### config.mk
export PLATFORM = asap7
export DESIGN_NAME = mdu_iter_flat
export DESIGN_NICKNAME = d
export VERILOG_FILES = /design/src/rtl/mdu_iter_pkg.sv /design/src/rtl/mdu_if.sv /design/src/rtl/mdu_div_step.sv /design/src/rtl/mdu_iter.sv /design/src/flat_wrapper.sv
export SDC_FILE = /design/constraint.sdc
export NUM_CORES = 2
export LEC_CHECK = 0
export BUFFER_PORTS_ARGS = -buffer_cell BUFx2_ASAP7_75t_R
export CORE_MARGIN = 2
export CORE_UTILIZATION = 49
export CORNER = WC
export CTS_BUF_LIST = BUFx2_ASAP7_75t_R
export DETAILED_ROUTE_END_ITERATION = 16
export GPL_TIMING_DRIVEN = 0
export PLACE_DENSITY = 0.73
export SETUP_SLACK_MARGIN = 20.0
export SYNTH_ARGS = -nofsm -noshare
export SYNTH_HDL_FRONTEND = slang
export SYNTH_SLANG_ARGS = --single-unit
### constraint.sdc
# times in ps, capacitances in fF
create_clock -name clk -period 2320 [get_ports clk]
set_clock_uncertainty 10 [all_clocks]
set_input_delay 116 -clock clk [delete_from_list [all_inputs] [get_ports clk]]
set_output_delay 116 -clock clk [all_outputs]
set_load 5 [all_outputs]
### src/rtl/mdu_iter_pkg.sv
// Shared encodings and default sizing for the iterative multiply/divide unit.
// The stall unit and decode logic import these so they agree with mdu_iter.
package mdu_iter_pkg;

  localparam int MDU_WIDTH_DEF       = 32;
  localparam int MDU_MULT_CYCLES_DEF = 5;
  localparam int MDU_DIV_EXTRA_DEF   = 1;

  // Operation select; 6 and 7 are reserved and act as no-ops.
  typedef enum logic [2:0] {
    MD_MULT  = 3'd0,
    MD_MULTU = 3'd1,
    MD_DIV   = 3'd2,
    MD_DIVU  = 3'd3,
    MD_MTHI  = 3'd4,
    MD_MTLO  = 3'd5
  } md_op_e;

  typedef enum logic [1:0] {
    ST_IDLE = 2'd0,
    ST_MUL  = 2'd1,
    ST_DIV  = 2'd2,
    ST_FIX  = 2'd3
  } mdu_state_e;

endpackage

### src/rtl/mdu_if.sv
// Execute-stage port bundle between the DE pipeline register and the MDU.
// Handshake: start is a request that the MDU accepts only on an edge where
// busy=0; while busy=1 start is ignored and hi/lo hold their old values.
interface mdu_if #(
  parameter int WIDTH = 32
);
  logic             start;
  logic [2:0]       md_op;
  logic [WIDTH-1:0] a;
  logic [WIDTH-1:0] b;
  logic             busy;
  logic [WIDTH-1:0] hi;
  logic [WIDTH-1:0] lo;
  logic             div_zero;

  modport master (
    output start, md_op, a, b,
    input  busy, hi, lo, div_zero
  );

  modport slave (
    input  start, md_op, a, b,
    output busy, hi, lo, div_zero
  );
endinterface

### src/rtl/mdu_div_step.sv
// One restoring-division step: shift the next dividend bit into the partial
// remainder, subtract the divisor if it fits, and shift the quotient bit in.
module mdu_div_step #(
  parameter int WIDTH = 32
) (
  input  logic [WIDTH-1:0] rem_in,
  input  logic [WIDTH-1:0] quo_in,
  input  logic [WIDTH-1:0] divisor,
  output logic [WIDTH-1:0] rem_out,
  output logic [WIDTH-1:0] quo_out
);
  logic [WIDTH:0] shifted;
  logic [WIDTH:0] diff;
  logic           take;

  always_comb begin
    shifted = {rem_in, quo_in[WIDTH-1]};
    diff    = shifted - {1'b0, divisor};
    // A borrow out of the extra top bit means the divisor did not fit.
    take    = ~diff[WIDTH];
    rem_out = take ? diff[WIDTH-1:0] : shifted[WIDTH-1:0];
    quo_out = {quo_in[WIDTH-2:0], take};
  end
endmodule

### src/rtl/mdu_iter.sv
// Multiply/divide unit with HI/LO: fixed-latency multiply, one-bit-per-cycle
// restoring divide with an optional sign fix-up phase, and mthi/mtlo moves.
module mdu_iter
  import mdu_iter_pkg::*;
#(
  parameter int WIDTH       = MDU_WIDTH_DEF,
  parameter int MULT_CYCLES = MDU_MULT_CYCLES_DEF,
  parameter int DIV_EXTRA   = MDU_DIV_EXTRA_DEF
) (
  input  logic       clk,
  input  logic       rst_n,
  mdu_if.slave       md,
  output mdu_state_e dbg_state
);
  localparam int CNT_MAX = (WIDTH > MULT_CYCLES) ? WIDTH : MULT_CYCLES;
  localparam int CW      = $clog2(CNT_MAX + 1);
  localparam logic [CW-1:0] MUL_LOAD = CW'(MULT_CYCLES - 1);
  localparam logic [CW-1:0] DIV_LOAD = CW'(WIDTH - 1);
  localparam logic [CW-1:0] FIX_LOAD = (DIV_EXTRA > 0) ? CW'(DIV_EXTRA - 1) : '0;

  mdu_state_e       state;
  logic [CW-1:0]    counter;
  logic             busy;
  logic             div_zero;
  logic [WIDTH-1:0] hi;
  logic [WIDTH-1:0] lo;

  logic [WIDTH-1:0] op_a;
  logic [WIDTH-1:0] op_b;
  logic             mul_signed;
  logic [WIDTH-1:0] rem_q;
  logic [WIDTH-1:0] quo_q;
  logic [WIDTH-1:0] dvs_q;
  logic             quo_neg;
  logic             rem_neg;

  logic             is_signed_div;
  logic             a_neg;
  logic             b_neg;
  logic [WIDTH-1:0] abs_a;
  logic [WIDTH-1:0] abs_b;
  logic [2*WIDTH-1:0] product;
  logic [WIDTH-1:0] rem_nxt;
  logic [WIDTH-1:0] quo_nxt;
  logic [WIDTH-1:0] rem_src;
  logic [WIDTH-1:0] quo_src;
  logic [WIDTH-1:0] hi_div;
  logic [WIDTH-1:0] lo_div;

  mdu_div_step #(.WIDTH(WIDTH)) u_step (
    .rem_in  (rem_q),
    .quo_in  (quo_q),
    .divisor (dvs_q),
    .rem_out (rem_nxt),
    .quo_out (quo_nxt)
  );

  always_comb begin
    is_signed_div = (md.md_op == MD_DIV);
    a_neg = is_signed_div & md.a[WIDTH-1];
    b_neg = is_signed_div & md.b[WIDTH-1];
    abs_a = a_neg ? -md.a : md.a;
    abs_b = b_neg ? -md.b : md.b;
    // Sign-extend both operands so one unsigned multiplier serves mult and multu.
    product = {{WIDTH{mul_signed & op_a[WIDTH-1]}}, op_a}
            * {{WIDTH{mul_signed & op_b[WIDTH-1]}}, op_b};
    // Without a fix-up phase the result is taken straight from the last step.
    rem_src = (state == ST_DIV) ? rem_nxt : rem_q;
    quo_src = (state == ST_DIV) ? quo_nxt : quo_q;
    hi_div  = rem_neg ? -rem_src : rem_src;
    lo_div  = div_zero ? '1 : (quo_neg ? -quo_src : quo_src);
  end

  always_ff @(posedge clk or negedge rst_n) begin
    if (!rst_n) begin
      state      <= ST_IDLE;
      counter    <= '0;
      busy       <= 1'b0;
      div_zero   <= 1'b0;
      hi         <= '0;
      lo         <= '0;
      op_a       <= '0;
      op_b       <= '0;
      mul_signed <= 1'b0;
      rem_q      <= '0;
      quo_q      <= '0;
      dvs_q      <= '0;
      quo_neg    <= 1'b0;
      rem_neg    <= 1'b0;
    end else begin
      case (state)
        ST_IDLE: begin
          if (md.start) begin
            div_zero <= 1'b0;
            case (md.md_op)
              MD_MTHI: hi <= md.a;
              MD_MTLO: lo <= md.a;
              MD_MULT, MD_MULTU: begin
                op_a       <= md.a;
                op_b       <= md.b;
                mul_signed <= (md.md_op == MD_MULT);
                counter    <= MUL_LOAD;
                busy       <= 1'b1;
                state      <= ST_MUL;
              end
              MD_DIV, MD_DIVU: begin
                rem_q    <= '0;
                quo_q    <= abs_a;
                dvs_q    <= abs_b;
                quo_neg  <= a_neg ^ b_neg;
                rem_neg  <= a_neg;
                div_zero <= (md.b == '0);
                counter  <= DIV_LOAD;
                busy     <= 1'b1;
                state    <= ST_DIV;
              end
              default: ;
            endcase
          end
        end
        ST_MUL: begin
          if (counter == '0) begin
            {hi, lo} <= product;
            busy     <= 1'b0;
            state    <= ST_IDLE;
          end else begin
            counter <= counter - 1'b1;
          end
        end
        ST_DIV: begin
          rem_q <= rem_nxt;
          quo_q <= quo_nxt;
          if (counter == '0) begin
            if (DIV_EXTRA == 0) begin
              hi    <= hi_div;
              lo    <= lo_div;
              busy  <= 1'b0;
              state <= ST_IDLE;
            end else begin
              counter <= FIX_LOAD;
              state   <= ST_FIX;
            end
          end else begin
            counter <= counter - 1'b1;
          end
        end
        ST_FIX: begin
          if (counter == '0) begin
            hi    <= hi_div;
            lo    <= lo_div;
            busy  <= 1'b0;
            state <= ST_IDLE;
          end else begin
            counter <= counter - 1'b1;
          end
        end
        default: state <= ST_IDLE;
      endcase
    end
  end

  assign md.busy     = busy;
  assign md.hi       = hi;
  assign md.lo       = lo;
  assign md.div_zero = div_zero;
  assign dbg_state   = state;
endmodule

### src/flat_wrapper.sv
// flat-port wrapper written by rule: the top's interface ports become plain ports
module mdu_iter_flat import mdu_iter_pkg::*;
#(
  parameter int WIDTH       = MDU_WIDTH_DEF,
  parameter int MULT_CYCLES = MDU_MULT_CYCLES_DEF,
  parameter int DIV_EXTRA   = MDU_DIV_EXTRA_DEF
)
  (clk, rst_n, dbg_state, md_start, md_md_op, md_a, md_b, md_busy, md_hi, md_lo, md_div_zero);
  mdu_if #(.WIDTH(WIDTH)) md_i ();
  input  logic clk;
  input  logic rst_n;
  output mdu_state_e dbg_state;
  input wire logic [$bits(md_i.start)-1:0] md_start;
  input wire logic [$bits(md_i.md_op)-1:0] md_md_op;
  input wire logic [$bits(md_i.a)-1:0] md_a;
  input wire logic [$bits(md_i.b)-1:0] md_b;
  output wire logic [$bits(md_i.busy)-1:0] md_busy;
  output wire logic [$bits(md_i.hi)-1:0] md_hi;
  output wire logic [$bits(md_i.lo)-1:0] md_lo;
  output wire logic [$bits(md_i.div_zero)-1:0] md_div_zero;
  assign md_i.start = md_start;
  assign md_i.md_op = md_md_op;
  assign md_i.a = md_a;
  assign md_i.b = md_b;
  assign md_busy = md_i.busy;
  assign md_hi = md_i.hi;
  assign md_lo = md_i.lo;
  assign md_div_zero = md_i.div_zero;
  mdu_iter #(.WIDTH(WIDTH), .MULT_CYCLES(MULT_CYCLES), .DIV_EXTRA(DIV_EXTRA)) u_core (.clk(clk), .rst_n(rst_n), .md(md_i), .dbg_state(dbg_state));
endmodule
=== Word-level counts from Yosys, hierarchy flattened ===
Index checks and enable logic that the tools add are counted.

* Word-level logic and storage cells: 105
* Register bits after elaboration: 237

* $add $sub $neg: 6
* Bitwise operators: 6
* Equality and inequality tests: 19
* Reduce and logical (&&, ||, !) cells: 20
* Multipliers: 1
* Mux-type cells: 39

{| class="wikitable"
|+ Operators by type and width
! kind !! count
|-
| $mux 32 || 20
|-
| $pmux 32 s3 || 2
|-
| $neg 32->32 || 4
|-
| $pmux 32 s2 || 2
|-
| $mul 33x33->64 || 1
|-
| $sub 33x32->33 || 1
|-
| $logic_not 32->1 || 1
|-
| $mux 6 || 3
|-
| $pmux 6 s3 || 1
|-
| $ne 2x2->1 const B || 7
|-
| $pmux 6 s2 || 1
|-
| $reduce_and 3->1 || 4
|-
| $reduce_and 5->1 || 2
|-
| $reduce_and 4->1 || 2
|-
| $eq 3x2->1 const B || 2
|-
| $eq 3x3->1 const B || 2
|-
| $logic_not 6->1 || 1
|-
| $mux 2 || 3
|-
| $ne 2x1->1 const B || 3
|-
| $pmux 2 s3 || 1
|-
| $reduce_or 2->1 || 3
|-
| $sub 6x1->6 const B || 1
|-
| $and 1x1->1 || 4
|-
| $eq 2x2->1 const B || 2
|-
| other kinds (14) || 18
|}

=== Logic depth before layout (Yosys ltp) ===
* Depth in word-level cells: 8
* Mapped depth: 40
* Depth with buffers taken out: 35

=== By module ===
A second synthesis with hierarchy kept.

* Cells, all modules: 7385
* Area total of the unflattened synthesis: 810.604 µm²

{| class="wikitable"
|+ Modules (own cells, without submodules)
! module !! instances !! cells each !! area an instance (µm²)
|-
| mdu_iter || 1 || 6900 || 758.583
|-
| mdu_div_step || 1 || 485 || 52.021
|}

=== Least setup slack after synthesis ===
OpenSTA, ideal clock, no wires.

* Path kind: flip-flop to flip-flop
* From: reg u_core.op_a[1]
* To: reg u_core.hi[26] (netlist: u_core.md.hi[26])
* Cell stages (with the launch flop): 37
* Path slack: 371.0 ps
* Data arrival time: 1904.4 ps
* Path through: DFFASRHQNx1 -> BUFx2 -> BUFx2 -> BUFx2 -> BUFx2 -> BUFx2 -> NOR2x1 -> FAx1 -> OR2x2 -> BUFx2 -> FAx1 -> FAx1 -> OR3x1 -> AND2x2 -> XOR2x2 -> FAx1 -> INVx1 -> FAx1 -> MAJx2 -> INVx1 -> FAx1 -> MAJx2 -> OA21x2 -> OA31x2 -> OA21x2 -> OA222x2 -> OA21x2 -> OAI21x1 -> AOI21x1 -> OR5x1 -> AND3x1 -> OR3x1 -> OA211x2 -> OA21x2 -> XNOR2x2 -> AO221x1 -> OA21x2

* Longest elaborated chain between the ends: 3

{| class="wikitable"
|+ Ends and longest elaborated chain
! what !! line !! source
|-
| from (decl) || mdu_iter.sv:28 || <nowiki>logic [WIDTH-1:0] op_a;</nowiki>
|-
| from (signal assigned) || mdu_iter.sv:99 || <nowiki>op_a <= md.a;</nowiki>
|-
| $mul 33x33->64 || mdu_iter.sv:66 || <nowiki>* {{WIDTH{mul_signed & op_b[WIDTH-1]}}, op_b};</nowiki>
|-
| $mux 32 || mdu_iter.sv:122 || <nowiki>if (counter == '0) begin</nowiki>
|-
| $pmux 32 s3 || mdu_iter.sv:91 || <nowiki>case (state)</nowiki>
|-
| to (signal assigned) || mdu_iter.sv:96 || <nowiki>MD_MTHI: hi <= md.a;</nowiki>
|-
| to (signal assigned) || mdu_iter.sv:123 || <nowiki>{hi, lo} <= product;</nowiki>
|-
| to (signal assigned) || mdu_iter.sv:135 || <nowiki>hi <= hi_div;</nowiki>
|-
| to (decl) || mdu_iter.sv:25 || <nowiki>logic [WIDTH-1:0] hi;</nowiki>
|}

No other way between the ends. The select of a mux whose other input is x is not followed.
A chain may end at the register's enable or synchronous reset.

=== Worst setup path in the final report ===
Same ends and word-level chain as after synthesis.

==> impl_table.tex <==
\begin{tabular}{lr}
\hline
Metric & Value \\
\hline
\multicolumn{2}{l}{\textbf{Die}} \\
\quad Site Rows & 149 \\
\quad Floorplan Core Area & 1620 um\^{}2 \\
\quad Initial core utilization & 49.4\% \\
\quad Die area & roughly 2000 um\^{}2 \\
\quad Boundary pin count & approximately 140 \\
\quad Die Y & 44.5 um \\
\quad Die width & 44.5 um \\
\multicolumn{2}{l}{\textbf{Clock network}} \\
\quad CTS Root Buffer Type & BUFx2\_ASAP7\_75t\_R \\
\quad \# clock sinks & 237 \\
\quad Clock slew at the register clock pins of the worst setup and hold paths & 49 ps \\
\quad Buffers from clock root to sink, at most & 3 \\
\quad Total CTS buffers & 42 \\
\quad Clock tree from TritonCTS & done \\
\quad Number of H-tree branching levels & 2 \\
\quad Worst-skew pair later-pin latency & 177 ps \\
\multicolumn{2}{l}{\textbf{Setup path}} \\
\quad Start-to-end type of the worst setup path & reg2reg \\
\quad Arrival time reported for the critical path endpoint & approximately 2400 ps \\
\quad Capturing element of the worst setup path & u\_core.md.hi[26]\$\_DFFE\_PN0P\_ \\
\quad Cell with the largest stage delay on the worst path & FAx1\_ASAP7\_75t\_R \\
\quad Launching element of the worst setup path & u\_core.op\_a[1]\$\_DFFE\_PN0P\_ \\
\quad End of the worst register-to-register path & u\_core.md.hi[26]\$\_DFFE\_PN0P\_ \\
\quad Worst path most repeated cell & FAx1\_ASAP7\_75t\_R \\
\quad Required @ worst endpoint & $\sim$2400 ps \\
\quad Nature of the critical path startpoint & register \\
\quad Type of destination of the critical path & register \\
\quad R2r worst-path depth & 36 \\
\quad Slowest Stage Delay on Critical Path & between 100 and 150 ps \\
\quad Maximum fanout along the worst path & 10 \\
\quad FF-to-FF setup slack & 72 ps \\
\quad Critical register-to-register path startpoint & u\_core.op\_a[1]\$\_DFFE\_PN0P\_ \\
\multicolumn{2}{l}{\textbf{STA}} \\
\quad Final TNS setup & 0 ps \\
\quad Final number of max-transition violations & 0 \\
\quad Final hold violation count & 0 \\
\quad Transition time of the tightest slew-check pin & between 200 and 300 ps \\
\quad Achievable frequency & 445 MHz \\
\quad Setup-failing EPs final & 0 \\
\quad Worst slew margin & 12.6\% \\
\quad Post-layout minimum cycle time & approximately 2200 ps \\
\quad Setup repair after global routing missed its margin & no \\
\quad Share of the cycle needed by the critical path after routing & a little under 100\% \\
\multicolumn{2}{l}{\textbf{Placement}} \\
\quad Number of cells after detailed placement & 7,997 \\
\quad Final weighted congestion in routability-driven placement & 0.692 \\
\quad Placed wire-length estimate after detailed placement & 20,600 um \\
\quad \# port buffers & roughly 130 \\
\multicolumn{2}{l}{\textbf{Logic synthesis}} \\
\quad Complex-gate fraction of the synthesized area & 12.1\% \\
\quad Portion of the post-synthesis area used by sequential elements & 11.2\% \\
\quad Post-synthesis simple-gate area fraction & 22.0\% \\
\quad Synthesized-area fraction occupied by xor and xnor cells & 11.7\% \\
\quad Most frequently used flop master after synthesis & DFFASRHQNx1\_ASAP7\_75t\_R \\
\quad Synth cell types & 47 \\
\quad Post-synthesis instance area & 803 um\^{}2 \\
\quad Fraction of synthesis flops using an asynchronous set or reset pin & 100\% \\
\quad Main combinational cell family by area after synthesis & adder cells \\
\quad Yosys Warn Count & 1 \\
\quad Cell count after synthesis & a little over 7,000 \\
\quad Average instance area after synthesis & 0.111 um\^{}2 \\
\quad Post-synthesis sequential element count & 237 \\
\quad Synthesized-area fraction occupied by adder cells & 28.4\% \\
\multicolumn{2}{l}{\textbf{Routing}} \\
\quad Antenna viol nets, final & 0 \\
\quad Mean routed wirelength per cell & 3.02 um \\
\quad Detailed-route wire length & 24,700 um \\
\quad Drt initial violations & 1,924 \\
\quad Iteration count of the initial detailed-routing pass & 7 \\
\quad Residual DRC & 0 \\
\quad Vias after detailed routing & 62,984 \\
\quad Via density per instance & 7.69 \\
\multicolumn{2}{l}{\textbf{Worst hold path}} \\
\quad Worst hold-check path type & in2reg \\
\multicolumn{2}{l}{\textbf{Job}} \\
\quad Count of max-cap constraint violations & 0 \\
\multicolumn{2}{l}{\textbf{Final layout}} \\
\quad Post-layout nets & approximately 9,000 \\
\quad Fraction of layout instances using a drive strength above 1 & 28.2\% \\
\quad Total area of multi-input combinational cells & between 500 and 600 um\^{}2 \\
\quad Util after Layout & 52.3\% \\
\quad Storage element area & $\sim$90 um\^{}2 \\
\quad Area growth from synthesis to final layout & 5.79\% \\
\quad Diodes inserted & 0 \\
\quad Count of fill cells added during filler insertion & around 8,500 \\
\quad Count of non-filler cells in the finished layout & 8,187 \\
\multicolumn{2}{l}{\textbf{Global route}} \\
\quad Global-route wire length before repair & $\sim$36,000 um \\
\quad Number of global-route vias before repair & between 50,000 and 60,000 \\
\quad Total track usage & 14.7\% \\
\quad Remaining global-route overflow & 0 \\
\quad Pin count of the biggest net entering global routing & between 60 and 70 \\
\multicolumn{2}{l}{\textbf{Run status}} \\
\quad Run status & completed \\
\hline
\end{tabular}
## repair_timing
| item | CTS | global route |
|---|---|---|
| hold endpoints to repair | 118 | 35 |
| hold buffers | 76 | 35 |
| setup endpoints to repair | 0 | 5 |
| setup buffers | 0 | 8 |
## metrics by stage
step	hold slack [ps]	area, um^2	worst slack (ps)
final	10.2	850	71.8
after global routing	0.975	850	38.2
after CTS	0.868	847	43.1
after detailed placement	70.9	836	69.9
after global placement	70.0	834	95.4
after floorplan	66.5	814	371
## area by class of cell
cell class | instances | area share (%)
clock buffer | 58 | 0.497
tap | 373 | 1.28
sequential | 237 | 10.6
clock inverter | 13 | 0.0961
buffer | 438 | 3.78
multi-input combinational | 4619 | 70.1
tie | 237 | 1.22
timing repair buffer | 257 | 2.38
inverter | 1955 | 10.1
## cell usage after synthesis, drive strengths merged, types with 3 or more instances
| master | number | share of area (%) |
|---|---|---|
| OA222 | 5 | 0.11 |
| FA | 1023 | 26 |
| NAND3 | 8 | 0.16 |
| OA211 | 60 | 0.87 |
| DFFASRHQN | 237 | 11 |
| AOI21 | 52 | 0.75 |
| OA21 | 215 | 2.7 |
| BUF | 438 | 4.0 |
| OA31 | 11 | 0.30 |
| AO222 | 6 | 0.13 |
| OA22 | 29 | 0.53 |
| MAJ | 147 | 2.4 |
| AND2 | 178 | 1.9 |
| OAI21 | 65 | 0.94 |
| INV | 1955 | 11 |
| OAI22 | 7 | 0.13 |
| NOR2 | 1110 | 12 |
| NAND2 | 193 | 2.1 |
| AO31 | 7 | 0.20 |
| AND5 | 9 | 0.13 |
| AO32 | 25 | 0.36 |
| AO21 | 273 | 3.0 |
| AOI211 | 9 | 0.20 |
| OR4 | 19 | 0.25 |
| AO221 | 59 | 1.1 |
| XOR2 | 247 | 4.9 |
| AO22 | 20 | 0.33 |
| OR5 | 3 | 0.045 |
| OR3 | 130 | 1.4 |
| AOI221 | 3 | 0.076 |
| AND4 | 38 | 0.48 |
| OR2 | 189 | 2.1 |
| AND3 | 122 | 1.3 |
| AOI22 | 13 | 0.24 |
| XNOR2 | 338 | 6.7 |
## sequential cells by signal, indices dropped and copies added, names as in the netlist
name	count
u_core.rem_q	32
u_core.dbg_state	2
u_core.dvs_q	32
u_core.md.hi	32
u_core.quo_neg	1
u_core.op_a	32
u_core.md.div_zero	1
u_core.md.busy	1
u_core.quo_q	32
u_core.mul_signed	1
u_core.op_b	32
u_core.counter	6
u_core.rem_neg	1
u_core.md.lo	32
## routing by layer
metal	part of all wire [%]	wire length (um)	GRT usage [%]	vias up
M7	0.073	18	0.0694	-
M5	4.4	1080	3.69	67
M4	21	5120	7.79	804
M2	26	6360	30.5	35691
M6	0.40	98	0.335	15
M3	49	12000	30.0	6432
M1	-	-	-	19975
## worst max-delay path: cells and delay by family (launching register included)
| family | cells | cell delay [ps] |
|---|---|---|
| AO/OA/AOI/OAI | 11 | 515 |
| XOR/XNOR | 2 | 97 |
| adder cells (fa/ha/maj) | 8 | 630 |
| buffers and inverters | 8 | 461 |
| flip-flops | 1 | 89 |
| AND/OR/NAND/NOR | 7 | 380 |
## worst min-delay path by stage
stage / cells past startpoint / endpoint / start / slack [ps]
after global routing: 3 / u_core.op_a[10]$_DFFE_PN0P_ / md_a[10] / 1
after global placement: 1 / u_core.counter[5]$_DFFE_PN0P_ / u_core.counter[5]$_DFFE_PN0P_ / 70
after floorplan: 1 / u_core.counter[5]$_DFFE_PN0P_ / u_core.counter[5]$_DFFE_PN0P_ / 67
final: 3 / u_core.op_a[5]$_DFFE_PN0P_ / md_a[5] / 10
after CTS: 3 / u_core.op_b[15]$_DFFE_PN0P_ / md_b[15] / 0.9
after detailed placement: 1 / u_core.counter[5]$_DFFE_PN0P_ / u_core.counter[5]$_DFFE_PN0P_ / 71
## cell families (layout without fill, tap and decap cells)
| kind of cell | Yosys count | in the layout |
|---|---|---|
| compound gates | 863 | 863 |
| xor+xnor | 585 | 585 |
| fa+ha+maj | 1170 | 1170 |
| buf+inv | 2393 | 2721 |
| flops | 237 | 237 |
| other cells | 1 | 237 |
| simple gates | 2001 | 2001 |
## layout by cell type (no fill, tap or decap), types with 10 or more instances in the layout
master	Yosys	layout
INVx1_ASAP7_75t_R	1955	1955
AO221x1_ASAP7_75t_R	59	59
XOR2x2_ASAP7_75t_R	247	247
OA21x2_ASAP7_75t_R	215	215
INVx2_ASAP7_75t_R	0	10
NOR2x1_ASAP7_75t_R	1110	1110
OAI21x1_ASAP7_75t_R	65	65
AND3x1_ASAP7_75t_R	122	122
AOI21x1_ASAP7_75t_R	52	52
DFFASRHQNx1_ASAP7_75t_R	237	237
AND2x2_ASAP7_75t_R	177	177
AND4x1_ASAP7_75t_R	38	38
FAx1_ASAP7_75t_R	1023	1023
OA31x2_ASAP7_75t_R	11	11
OA22x2_ASAP7_75t_R	29	29
AO21x1_ASAP7_75t_R	273	272
OR4x1_ASAP7_75t_R	17	17
AO22x1_ASAP7_75t_R	19	19
AOI22x1_ASAP7_75t_R	13	13
BUFx2_ASAP7_75t_R	431	736
OR2x2_ASAP7_75t_R	189	189
OA211x2_ASAP7_75t_R	60	60
AO32x1_ASAP7_75t_R	25	25
MAJx2_ASAP7_75t_R	147	147
NAND2x1_ASAP7_75t_R	193	193
OR3x1_ASAP7_75t_R	130	130
TIEHIx1_ASAP7_75t_R	1	237
XNOR2x2_ASAP7_75t_R	337	337
Power is left out: the tool's default activity adds up to more than one toggle a clock period on the data nets, which glitch-free logic cannot reach.
